`config.mk`:
```
export PLATFORM = asap7
export DESIGN_NAME = sp24_weight_encoder
export DESIGN_NICKNAME = d
export VERILOG_FILES = /design/src/rtl/sp24_pkg.sv /design/src/rtl/sp24_half_select.sv /design/src/rtl/sp24_weight_encoder.sv
export SDC_FILE = /design/constraint.sdc
export NUM_CORES = 1
export LEC_CHECK = 0
export BUFFER_PORTS_ARGS = -buffer_cell BUFx4_ASAP7_75t_R
export CAP_MARGIN = 15
export CELL_PAD_IN_SITES_DETAIL_PLACEMENT = 1
export CELL_PAD_IN_SITES_GLOBAL_PLACEMENT = 2
export CORE_UTILIZATION = 38
export CORNER = WC
export DETAILED_ROUTE_END_ITERATION = 6
export HOLD_SLACK_MARGIN = 12.0
export PLACE_DENSITY_LB_ADDON = 0.05
export SLEW_MARGIN = 40
export SYNTH_ARGS = -nofsm -noshare
export SYNTH_HDL_FRONTEND = slang
export SYNTH_HIERARCHICAL = 1
export SYNTH_MINIMUM_KEEP_SIZE = 0
export SYNTH_SLANG_ARGS = --single-unit
```
`constraint.sdc`:
```
# times in ps, capacitances in fF
create_clock -name clk -period 1030 [get_ports clk]
set_clock_uncertainty 5 [all_clocks]
set_input_delay 206 -clock clk [delete_from_list [all_inputs] [get_ports clk]]
set_output_delay 206 -clock clk [all_outputs]
set_load 1 [all_outputs]
```
`src/rtl/sp24_pkg.sv`:
```
// rtl/sp24_pkg.sv - shared constants, half-selection type and magnitude helper for the 2:4 encoder
package sp24_pkg;

  localparam int LANES = 4;
  localparam int HALF  = 4;
  localparam int IDX_W = 2;
  localparam int W_W   = 8;

  // Result of compressing one 4-weight half down to two kept weights.
  // idx0 < idx1 always; w0/w1 are the weights found at those positions.
  typedef struct packed {
    logic [IDX_W-1:0] idx0;
    logic [IDX_W-1:0] idx1;
    logic [W_W-1:0]   w0;
    logic [W_W-1:0]   w1;
    logic             lossy;
  } half_sel_t;

  // Unsigned magnitude of an int8; -128 maps to 8'h80 (128) without overflow.
  function automatic logic [W_W-1:0] abs8(input logic [W_W-1:0] w);
    return w[W_W-1] ? (~w + 1'b1) : w;
  endfunction

endpackage

```
`src/rtl/sp24_half_select.sv`:
```
// rtl/sp24_half_select.sv - picks the two weights kept from one 4-weight half
module sp24_half_select
  import sp24_pkg::*;
(
  input  logic [HALF*W_W-1:0] half_w,
  output half_sel_t           sel
);

  logic [W_W-1:0]  w   [HALF];
  logic [W_W-1:0]  mag [HALF];
  logic [HALF-1:0] keep;
  logic [2:0]      nz;
  logic [2:0]      beaten;
  logic            first;

  // Unpack the half into weights and their magnitudes.
  always_comb begin
    for (int i = 0; i < HALF; i++) begin
      w[i]   = half_w[i*W_W +: W_W];
      mag[i] = abs8(w[i]);
    end
  end

  // A position is kept when fewer than two others outrank it. Rank is by
  // magnitude with the lower position winning ties; because zeros have the
  // smallest magnitude this single ordering also keeps every nonzero when there
  // are at most two and pads with the lowest zero positions.
  always_comb begin
    keep   = '0;
    nz     = '0;
    beaten = '0;
    for (int i = 0; i < HALF; i++) begin
      beaten = '0;
      if (w[i] != '0) nz = nz + 3'd1;
      for (int j = 0; j < HALF; j++) begin
        if (j != i) begin
          if ((mag[j] > mag[i]) || ((mag[j] == mag[i]) && (j < i))) begin
            beaten = beaten + 3'd1;
          end
        end
      end
      keep[i] = (beaten < 3'd2);
    end
  end

  // Exactly two positions are kept; scanning upward yields ascending indices.
  always_comb begin
    sel   = '0;
    first = 1'b1;
    for (int i = 0; i < HALF; i++) begin
      if (keep[i]) begin
        if (first) begin
          sel.idx0 = IDX_W'(i);
          sel.w0   = w[i];
          first    = 1'b0;
        end else begin
          sel.idx1 = IDX_W'(i);
          sel.w1   = w[i];
        end
      end
    end
    sel.lossy = (nz > 3'd2);
  end

endmodule

```
`src/rtl/sp24_weight_encoder.sv`:
```
// rtl/sp24_weight_encoder.sv - two-stage streaming 2:4 sparsity compressor with lossy-half counter
module sp24_weight_encoder
  import sp24_pkg::*;
#(
  parameter int CNT_W = 16
) (
  input  logic                    clk,
  input  logic                    rst,
  input  logic                    in_valid,
  output logic                    in_ready,
  input  logic [2*HALF*W_W-1:0]   in_dense,
  output logic                    out_valid,
  input  logic                    out_ready,
  output logic [LANES*W_W-1:0]    out_weight,
  output logic [LANES*IDX_W-1:0]  out_idx,
  output logic                    out_lossy,
  output logic [CNT_W-1:0]        lossy_cnt,
  input  logic                    cnt_clr
);

  half_sel_t        sel_a;
  half_sel_t        sel_b;
  half_sel_t        s1_a;
  half_sel_t        s1_b;
  logic             s1_valid;
  logic [1:0]       s2_nlossy;
  logic             s2_adv;
  logic             s1_adv;
  logic             out_fire;
  logic [CNT_W:0]   cnt_sum;

  sp24_half_select u_half_a (
    .half_w (in_dense[HALF*W_W-1:0]),
    .sel    (sel_a)
  );

  sp24_half_select u_half_b (
    .half_w (in_dense[2*HALF*W_W-1:HALF*W_W]),
    .sel    (sel_b)
  );

  // A stage may load when the stage after it is empty or draining this cycle.
  assign s2_adv   = ~out_valid | out_ready;
  assign s1_adv   = ~s1_valid | s2_adv;
  assign in_ready = s1_adv;
  assign out_fire = out_valid & out_ready;
  assign cnt_sum  = {1'b0, lossy_cnt} + (CNT_W+1)'(s2_nlossy);

  // Stage 1: capture the per-half selections of the accepted dense beat.
  always_ff @(posedge clk) begin
    if (rst) begin
      s1_valid <= 1'b0;
      s1_a     <= '0;
      s1_b     <= '0;
    end else if (s1_adv) begin
      s1_valid <= in_valid;
      if (in_valid) begin
        s1_a <= sel_a;
        s1_b <= sel_b;
      end
    end
  end

  // Stage 2: pack lanes into the output format; held while stalled.
  always_ff @(posedge clk) begin
    if (rst) begin
      out_valid  <= 1'b0;
      out_weight <= '0;
      out_idx    <= '0;
      out_lossy  <= 1'b0;
      s2_nlossy  <= '0;
    end else if (s2_adv) begin
      out_valid <= s1_valid;
      if (s1_valid) begin
        out_weight <= {s1_b.w1, s1_b.w0, s1_a.w1, s1_a.w0};
        out_idx    <= {s1_b.idx1, s1_b.idx0, s1_a.idx1, s1_a.idx0};
        out_lossy  <= s1_a.lossy | s1_b.lossy;
        s2_nlossy  <= {1'b0, s1_a.lossy} + {1'b0, s1_b.lossy};
      end
    end
  end

  // Saturating count of pruned halves, bumped at the output handshake; clear wins.
  always_ff @(posedge clk) begin
    if (rst) begin
      lossy_cnt <= '0;
    end else if (cnt_clr) begin
      lossy_cnt <= '0;
    end else if (out_fire) begin
      lossy_cnt <= cnt_sum[CNT_W] ? '1 : cnt_sum[CNT_W-1:0];
    end
  end

endmodule
```
==> flow_metrics.py, run 1 <==
metrics = {
    "setup_path": {
        "worst_r2r_endpoint": "lossy_cnt[10]$_SDFFE_PP0P_",
        "crit_arrival_ps": 886,
        "r2r_cells": 7,
        "rrSetupSlack_ps": 469,
        "cp-start-kind": "input pin",
        "critical_path_class": "input pin to flip-flop",
        "slowest_delay_ps": 105,
        "rr_startpoint": "s2_nlossy[0]$_SDFFE_PP0P_",
        "crit_fanout": 26,
        "critPathCaptureType": "flip-flop",
        "worst_path_most_repeated_cell": "XNOR2x2",
        "path_cells": "BUFx4 -> OR4x1 -> OA21x2 -> XNOR2x2 -> XNOR2x2 -> OR3x1 -> AO21x1 -> NAND2x1 -> MAJx2 -> AND2x2 -> OA31x2 -> OA211x2",
        "required_ps": 1097,
        "critPathSlowestCell": "MAJx2",
        "crit_path_start": "in_dense[49]",
        "critPathCapture": "s1_b[14]$_SDFFE_PP0P_",
    },
    "grt": {
        "grt_use_total": 0.0888,
        "grt_pass1_wl_um": 4870,
        "grt_max_degree": 65,
        "grt_pass1_vias": 8816,
        "grt_overflow_total": 0,
    },
    "synth": {
        "syn_area_um2": 131,
        "synth_comb_area_leader": "compound AO/OA/AOI/OAI gates",
        "synthCells": 1108,
        "synth_adder_area_share": 0.0237,
        "yosys.area_share.simple": 0.232,
        "synth_compound_area_frac": 0.287,
        "async_reset_ff_frac": 0,
        "synth_seq_area_share": 0.229,
        "yosys_warnings": 34,
        "syn-num-nets": 1178,
        "syn_area_per_cell_um2": 0.118,
        "synthXorXnorAreaFrac": 0.0957,
        "synth.distinct_cells": 48,
        "ys_ff_latch": 103,
        "synth_flop_cell": "DFFHQNx1",
    },
    "outcome": {
        "status": "completed",
    },
    "sta": {
        "rsz0062_at_grt": "false",
        "hold-worst-slack_ps": 78.1,
        "fmax_mhz": 1220,
        "worst_pin_slew_ps": 169,
        "period_needed_ps": 819,
        "max_slew_margin": 0.471,
        "slew_violations": 0,
        "setup-tns-final_ps": 0,
        "setup_viol_count_final": 0,
        "finalHoldViolCount": 0,
        "fin_crit_sh": 0.795,
    },
    "finish": {
        "diodes": 0,
        "fin_cells": 1250,
        "nFillCells": 2166,
        "layout_common_cells": "BUFx4, NAND2x1, INVx1",
        "regArea_um2": 30.0,
        "multiInputGateArea_um2": 83.8,
        "layout_commonest_cell": "BUFx4",
        "finish.net_count": 1179,
        "areaGrowthSynthToFinish_pct": 6.54,
        "drive_gt1_frac": 0.478,
    },
    "clocking": {
        "cts_setup_buffers": 0,
        "ctsHoldBuffers": 0,
        "ctsLongestPathBuffers": 2,
        "cts-root-buf": "BUFx4",
        "cts_tree": "done",
        "cts_max_level": 3,
        "clk_pin_slew_worst_paths_ps": 43,
        "clock_sinks": 103,
        "clk_latency_ps": 96,
        "cts_made_buffers": 9,
        "ctsResizeCount": 0,
    },
    "power_and_ir_drop": {
        "p_leak_nw": 1650,
        "peakVddDrop_mv": 0.652,
        "powerDensity_nw_per_um2": 2280,
    },
    "drt": {
        "drc": 0,
        "wl_per_cell_um": 2.53,
        "wl_um": 3160,
        "drt-initial-drc-count": 231,
        "wl_m2_um": 1540,
        "routed_via_density": 7.59,
        "detail-route-antenna-nets": 0,
        "firstDrtPassIters": 3,
        "m4WireLength_um": 153,
        "vias": 9492,
        "wl_m3_um": 1400,
    },
    "floorplanning": {
        "rows": 68,
        "die_h_um": 20.6,
        "die_w_um": 20.6,
        "start_util": 0.386,
        "pin_count": 128,
        "die-area_um2": 424,
        "coreArea_um2": 340,
    },
    "placement": {
        "io_buffer_count": 127,
        "gp_congestion": 0.567,
        "place_inst": 1230,
        "dp_hpwl_um": 2460,
    },
    "run": {
        "drv_cap": 0,
    },
    "min_path": {
        "hold_class": "flip-flop to flip-flop",
    },
}
==> state kept, by name (all words and copies together) (netlist names) <==
signal      flops
out_weight     32
s1_a           21
s1_b           21
lossy_cnt      16
out_idx         8
s2_nlossy       2
out_lossy       1
out_valid       1
s1_valid        1
==> synthesized netlist by cell type (5+ instances only) <==
cell	n	area, µm²
XOR2x2	18	2.89
DFFHQNx1	103	30.0
OAI22x1	5	0.729
OA22x2	9	1.31
OR5x1	6	0.700
AO21x1	39	3.41
BUFx6f	10	1.46
OA21x2	44	4.49
AND2x2	43	3.76
NOR2x1	39	3.41
OR3x1	22	1.92
OAI21x1	13	1.52
BUFx3	10	0.875
AO221x1	13	1.90
AOI22x1	7	1.02
OA211x2	102	11.9
AO32x1	5	0.583
AO22x1	5	0.656
AOI21x1	6	0.700
AO222x2	11	1.92
AND3x1	24	2.10
OR2x2	29	2.54
BUFx2	127	9.26
MAJx2	21	2.76
OR4x1	18	1.84
AND4x1	5	0.510
XNOR2x2	56	8.98
OA31x2	26	5.69
INVx1	125	5.47
NAND2x1	134	11.7
==> how the worst min path moves through the flow <==
stage / from / endpoint / slack [ps] / depth (start not counted)
2_1_floorplan: lossy_cnt[15]$_SDFFE_PP0P_ / lossy_cnt[15]$_SDFFE_PP0P_ / 75 / 1
3_3_place_gp: lossy_cnt[15]$_SDFFE_PP0P_ / lossy_cnt[15]$_SDFFE_PP0P_ / 79 / 1
3_5_place_dp: lossy_cnt[15]$_SDFFE_PP0P_ / lossy_cnt[15]$_SDFFE_PP0P_ / 80 / 1
4_1_cts: lossy_cnt[15]$_SDFFE_PP0P_ / lossy_cnt[15]$_SDFFE_PP0P_ / 80 / 1
5_1_grt: lossy_cnt[15]$_SDFFE_PP0P_ / lossy_cnt[15]$_SDFFE_PP0P_ / 82 / 1
6_report: lossy_cnt[15]$_SDFFE_PP0P_ / lossy_cnt[15]$_SDFFE_PP0P_ / 78 / 1
==> cell type report <==
cell class,instances,area share
multi-input cells,731,0.599
flip-flops and latches,103,0.215
repair buffers,139,0.105
inverters,125,0.0393
well taps,136,0.0284
clock buffers,15,0.0128
clock inverters,1,0.000521
==> per-stage QoR <==
stage                     cell area, µm²  setup slack, ps  total power, mW  utilization
after floorplan                      131              181            0.251            -
after global placement               137              107            0.266        0.402
after detailed placement             138              105            0.267        0.404
after CTS                            139              213            0.320        0.410
after global routing                 140              201            0.332        0.411
final                                140              211            0.319        0.411
==> critical path: cells and delay by family <==
family          cells  cell delay, ps
compound gates      4             160
xor+xnor            2             140
fa+ha+maj           1             105
buf+inv             1              50
simple gates        4             212
==> logic make-up after synthesis <==
logic type	count (synthesis)
AND/OR/NAND/NOR	335
AO/OA/AOI/OAI	295
buffers and inverters	274
flip-flops	103
XOR/XNOR	78
adder cells (fa/ha/maj)	23
==> power by group <==
group	internal (mW)	leakage [nW]	switching, mW
clock	0.0251	32.4	0.0297
combinational	0.0801	1330	0.0723
sequential	0.105	283	0.00574
==> per-layer routing <==
layer  vias to the layer above  part of all wire  track usage
M6                           0                 0            0
M7                           -                 0            0
M5                           0             0.019       0.0173
M3                         358              0.44        0.164
M4                          57             0.048       0.0149
M2                        5344              0.49        0.236
M1                        3733                 -            -
(Power assumes the default switching activity.)
==> inputs of run 2 (changes only) <==
==> constraint.sdc (replaced) <==
# times in ps, capacitances in fF
create_clock -name clk -period 810 [get_ports clk]
set_clock_uncertainty 5 [all_clocks]
set_input_delay 162 -clock clk [delete_from_list [all_inputs] [get_ports clk]]
set_output_delay 162 -clock clk [all_outputs]
set_load 1 [all_outputs]
==> flow_metrics.py, run 2 (synthesis gave the netlist of run 1 again) <==
metrics = {
    "power_and_ir_drop": {
        "powerDensity_nw_per_um2": 2890,
        "finalPower_uw": 428,
        "peakVddDrop_mv": 0.918,
        "p_leak_nw": 1780,
    },
    "sta": {
        "fin_crit_sh": 0.891,
        "setup_viol_count_final": 0,
        "hold-worst-slack_ps": 78.7,
        "finalHoldViolCount": 0,
        "worst_pin_slew_ps": 165,
        "setup-tns-final_ps": 0,
        "slew_violations": 0,
        "fmax_mhz": 1390,
        "max_slew_margin": 0.485,
        "setup_slack_ps": 88.6,
        "period_needed_ps": 721,
        "rsz0062_at_grt": "false",
    },
    "grt": {
        "grt_overflow_total": 0,
        "grt_pass1_wl_um": 4830,
        "grt_max_degree": 65,
        "grt_use_total": 0.0880,
        "grt_pass1_vias": 8986,
    },
    "setup_path": {
        "path_cells": "BUFx4 -> OR5x1 -> NAND2x1 -> XNOR2x2 -> BUFx3 -> NOR2x1 -> AO32x1 -> OR3x1 -> AOI211x1 -> BUFx2 -> OR4x1 -> AND3x2 -> AO221x1 -> OA211x2",
        "crit_arrival_ps": 811,
        "critPathSlowestCell": "OR5x1",
        "rr_startpoint": "s2_nlossy[0]$_SDFFE_PP0P_",
        "path_delay_family": "simple AND/OR/NAND/NOR gates",
        "slowest_delay_ps": 96,
        "required_ps": 899,
        "cp-start-kind": "input pin",
        "critPathBufInv": 3,
        "critPathCaptureType": "flip-flop",
        "crit_path_start": "in_dense[34]",
        "crit_fanout": 7,
        "critical_path_class": "input pin to flip-flop",
    },
    "floorplanning": {
        "die_w_um": 20.6,
        "die-area_um2": 424,
        "coreArea_um2": 340,
        "rows": 68,
        "die_h_um": 20.6,
        "pin_count": 128,
        "start_util": 0.386,
    },
    "min_path": {
        "hold_path_startpoint": "lossy_cnt[15]$_SDFFE_PP0P_",
        "hold_class": "flip-flop to flip-flop",
    },
    "clocking": {
        "cts_tree": "done",
        "clk_pin_slew_worst_paths_ps": 45,
        "cts_made_buffers": 9,
        "cts_max_level": 3,
        "ctsLongestPathBuffers": 2,
        "cts_setup_buffers": 0,
        "ctsHoldBuffers": 0,
        "ctsResizeCount": 0,
        "clock_sinks": 103,
        "cts-root-buf": "BUFx4",
        "clk_latency_ps": 99,
    },
    "finish": {
        "regMostFlops": "out_weight",
        "layout_common_cells": "BUFx4, NAND2x1, INVx1",
        "finish.net_count": 1271,
        "nFillCells": 2248,
        "reg.largest.list": "out_weight: 32 flops, s1_a: 21 flops, s1_b: 21 flops",
        "drive_gt1_frac": 0.518,
        "areaGrowthSynthToFinish_pct": 12.7,
        "layout_commonest_cell": "BUFx4",
        "diodes": 0,
        "largest_reg_flops": 32,
    },
    "drt": {
        "routed_via_density": 7.26,
        "wl_um": 3130,
        "firstDrtPassIters": 4,
        "vias": 9743,
        "drt-initial-drc-count": 272,
        "wl_per_cell_um": 2.33,
        "detail-route-antenna-nets": 0,
        "drc": 0,
    },
    "placement": {
        "dp_hpwl_um": 2550,
        "io_buffer_count": 127,
        "gp_congestion": 0.571,
        "dpl_worst_slack_ps": -14.5,
    },
    "run": {
        "drv_cap": 0,
    },
    "outcome": {
        "status": "completed",
    },
}
-- run 2: routing by layer --
layer	global-route usage	up-vias	wire, µm
M4	0.0161	62	163
M7	0	-	0
M1	-	3917	-
M6	0	2	0
M3	0.157	336	1350
M5	0.0192	2	72
M2	0.237	5424	1550
-- run 2: cell type report --
cell class	instances	area [µm²]	area share
inverter	125	5.50	0.0371
clock inverter	4	0.569	0.00384
clock buffer	12	1.87	0.0126
sequential	103	30.0	0.203
tap	136	3.97	0.0268
multi-input combinational	731	83.8	0.566
timing repair buffer	231	22.2	0.150
-- run 2: worst register-to-register path, delay by kind of cell (launching register included) --
family	cells	stage delay, ps
compound gates	1	62
fa+ha+maj	1	32
buf+inv	1	25
flops	1	98
simple gates	4	319
-- run 2: final timing paths --
kind	to	slack (ps)	cells past startpoint
setup / recovery	s1_b[3]$_SDFFE_PP0P_	89	14
hold / removal	lossy_cnt[15]$_SDFFE_PP0P_	79	1
setup reg to reg	lossy_cnt[2]$_SDFFE_PP0P_	252	7
hold reg to reg	lossy_cnt[15]$_SDFFE_PP0P_	79	1
-- run 2: report_power, final --
group | switching [mW] | internal, mW | leakage [nW] | total [mW]
clock | 0.0405 | 0.0383 | 41.4 | 0.0788
sequential | 0.00725 | 0.133 | 283 | 0.141
combinational | 0.0932 | 0.114 | 1460 | 0.209
total | 0.141 | 0.285 | 1780 | 0.428
-- run 2: through the flow --
step / instances / instance area [µm²] / util
CTS: 1338 / 147 / 0.433
detailed placement: 1322 / 145 / 0.426
finish: 1342 / 148 / 0.435
global placement: 1319 / 144 / 0.425
global route: 1342 / 148 / 0.435
floorplan: 1108 / 131 / -
==> inputs of run 3 (changes only) <==
--- a/config.mk
+++ b/config.mk
@@ -9,6 +9,7 @@
 export CAP_MARGIN = 15
 export CELL_PAD_IN_SITES_DETAIL_PLACEMENT = 1
 export CELL_PAD_IN_SITES_GLOBAL_PLACEMENT = 2
+export CORE_ASPECT_RATIO = 1.25
 export CORE_UTILIZATION = 38
 export CORNER = WC
 export DETAILED_ROUTE_END_ITERATION = 6
==> flow_metrics.py, run 3 (synthesis gave the netlist of run 1 again) <==
metrics = {
    "setup_path": {
        "crit_arrival_ps": 799,
        "critPathBufInv": 2,
        "critical_path_class": "input pin to flip-flop",
        "path_delay_family": "simple AND/OR/NAND/NOR gates",
        "critPathSlowestCell": "OR5x1",
        "crit_fanout": 14,
        "cp-start-kind": "input pin",
        "required_ps": 898,
        "critPathCaptureType": "flip-flop",
        "path_cells": "BUFx4 -> OR5x1 -> NAND2x1 -> XNOR2x2 -> NAND2x1 -> AO221x1 -> AND5x1 -> AOI211x1 -> MAJx2 -> BUFx6f -> AND3x1 -> AO221x1 -> OA211x2",
        "slowest_delay_ps": 95,
    },
    "grt": {
        "grt_pass1_vias": 8978,
        "grt_use_total": 0.0878,
        "use_m4": 0.0193,
        "grt_max_degree": 56,
        "grt_overflow_total": 0,
        "m2_usage": 0.213,
        "use_m3": 0.177,
        "grt_pass1_wl_um": 4740,
        "top_usage_layer": "M2",
    },
    "placement": {
        "dpl_worst_slack_ps": -6.28,
        "placed_area_um2": 144,
        "dp_hpwl_um": 2530,
        "place_inst": 1321,
        "gp_congestion": 0.563,
        "io_buffer_count": 127,
    },
    "clocking": {
        "cts_made_buffers": 9,
        "ctsHoldBuffers": 0,
        "cts-root-buf": "BUFx4",
        "ctsResizeCount": 0,
        "clk_pin_slew_worst_paths_ps": 43,
        "cts_tree": "done",
        "cts_max_level": 3,
        "clk_latency_ps": 98,
        "clock_sinks": 103,
        "cts_setup_buffers": 0,
        "ctsLongestPathBuffers": 2,
    },
    "drt": {
        "wl_um": 3080,
        "firstDrtPassIters": 4,
        "detail-route-antenna-nets": 0,
        "vias": 9513,
        "routed_via_density": 7.12,
        "drt-initial-drc-count": 226,
        "drc": 0,
        "wl_per_cell_um": 2.30,
    },
    "finish": {
        "layout_common_cells": "BUFx4, NAND2x1, INVx1",
        "regMostFlops": "out_weight",
        "fin_cells": 1337,
        "largest_reg_flops": 32,
        "drive_gt1_frac": 0.510,
        "diodes": 0,
        "reg.largest.list": "out_weight: 32 flops, s1_a: 21 flops, s1_b: 21 flops",
        "finish.net_count": 1250,
        "postLayoutCoreUtil": 0.428,
        "layout_commonest_cell": "BUFx4",
        "areaGrowthSynthToFinish_pct": 11.0,
        "design_area_um2": 146,
    },
    "floorplanning": {
        "die-area_um2": 424,
        "pin_count": 128,
        "coreArea_um2": 340,
        "die_h_um": 22.8,
        "rows": 76,
        "die_w_um": 18.6,
        "start_util": 0.386,
    },
    "sta": {
        "setup_slack_ps": 99.0,
        "worst_pin_slew_ps": 172,
        "max_slew_margin": 0.463,
        "setup-tns-final_ps": 0,
        "rsz0062_at_grt": "false",
        "fmax_mhz": 1410,
        "hold-worst-slack_ps": 78.0,
        "fin_crit_sh": 0.878,
        "slew_violations": 0,
        "period_needed_ps": 711,
        "setup_viol_count_final": 0,
        "finalHoldViolCount": 0,
    },
    "power_and_ir_drop": {
        "peakVddDrop_mv": 1.28,
        "powerDensity_nw_per_um2": 2810,
        "p_leak_nw": 1730,
        "finalPower_uw": 409,
    },
    "run": {
        "drv_cap": 0,
    },
    "min_path": {
        "hold_class": "flip-flop to flip-flop",
    },
    "outcome": {
        "status": "completed",
    },
}
run 3: power breakdown:
part           switching [mW]  internal (mW)  leakage [nW]
sequential            0.00720          0.133           283
clock                  0.0376         0.0268          27.8
combinational          0.0921          0.111          1420
total                   0.137          0.271          1730
run 3: path summary, 6_finish.rpt:
kind                         startpoint  slack (ps)  cells after the start                    endpoint
min reg2reg  lossy_cnt[15]$_SDFFE_PP0P_          78                      1  lossy_cnt[15]$_SDFFE_PP0P_
min          lossy_cnt[15]$_SDFFE_PP0P_          78                      1  lossy_cnt[15]$_SDFFE_PP0P_
max reg2reg   s2_nlossy[0]$_SDFFE_PP0P_         249                      7   lossy_cnt[0]$_SDFFE_PP0P_
max                        in_dense[34]          99                     13        s1_b[2]$_SDFFE_PP0P_
run 3: routing by layer:
layer  share of wire  routed length (µm)
M2              0.45                1390
M7                 0                   0
M6                 0                   0
M5             0.023                  71
M4             0.054                 165
M3              0.47                1450
run 3: worst reg2reg max path, stage delays in order (launching register included):
cell      delay (ps)
DFFHQNx1          97
OR2x2             51
FAx1              34
INVx1             26
OR5x1            111
OR3x2             82
NOR2x1            74
OA21x2            60
run 3: final cells by class:
| type | instances | area, µm² |
|---|---|---|
| fill | 2252 | 194 |
| inverter | 125 | 5.50 |
| timing repair buffer | 210 | 20.2 |
| clock buffer | 15 | 1.57 |
| multi-input combinational | 731 | 83.8 |
| clock inverter | 1 | 0.117 |
| sequential | 103 | 30.0 |
| tap | 152 | 4.43 |
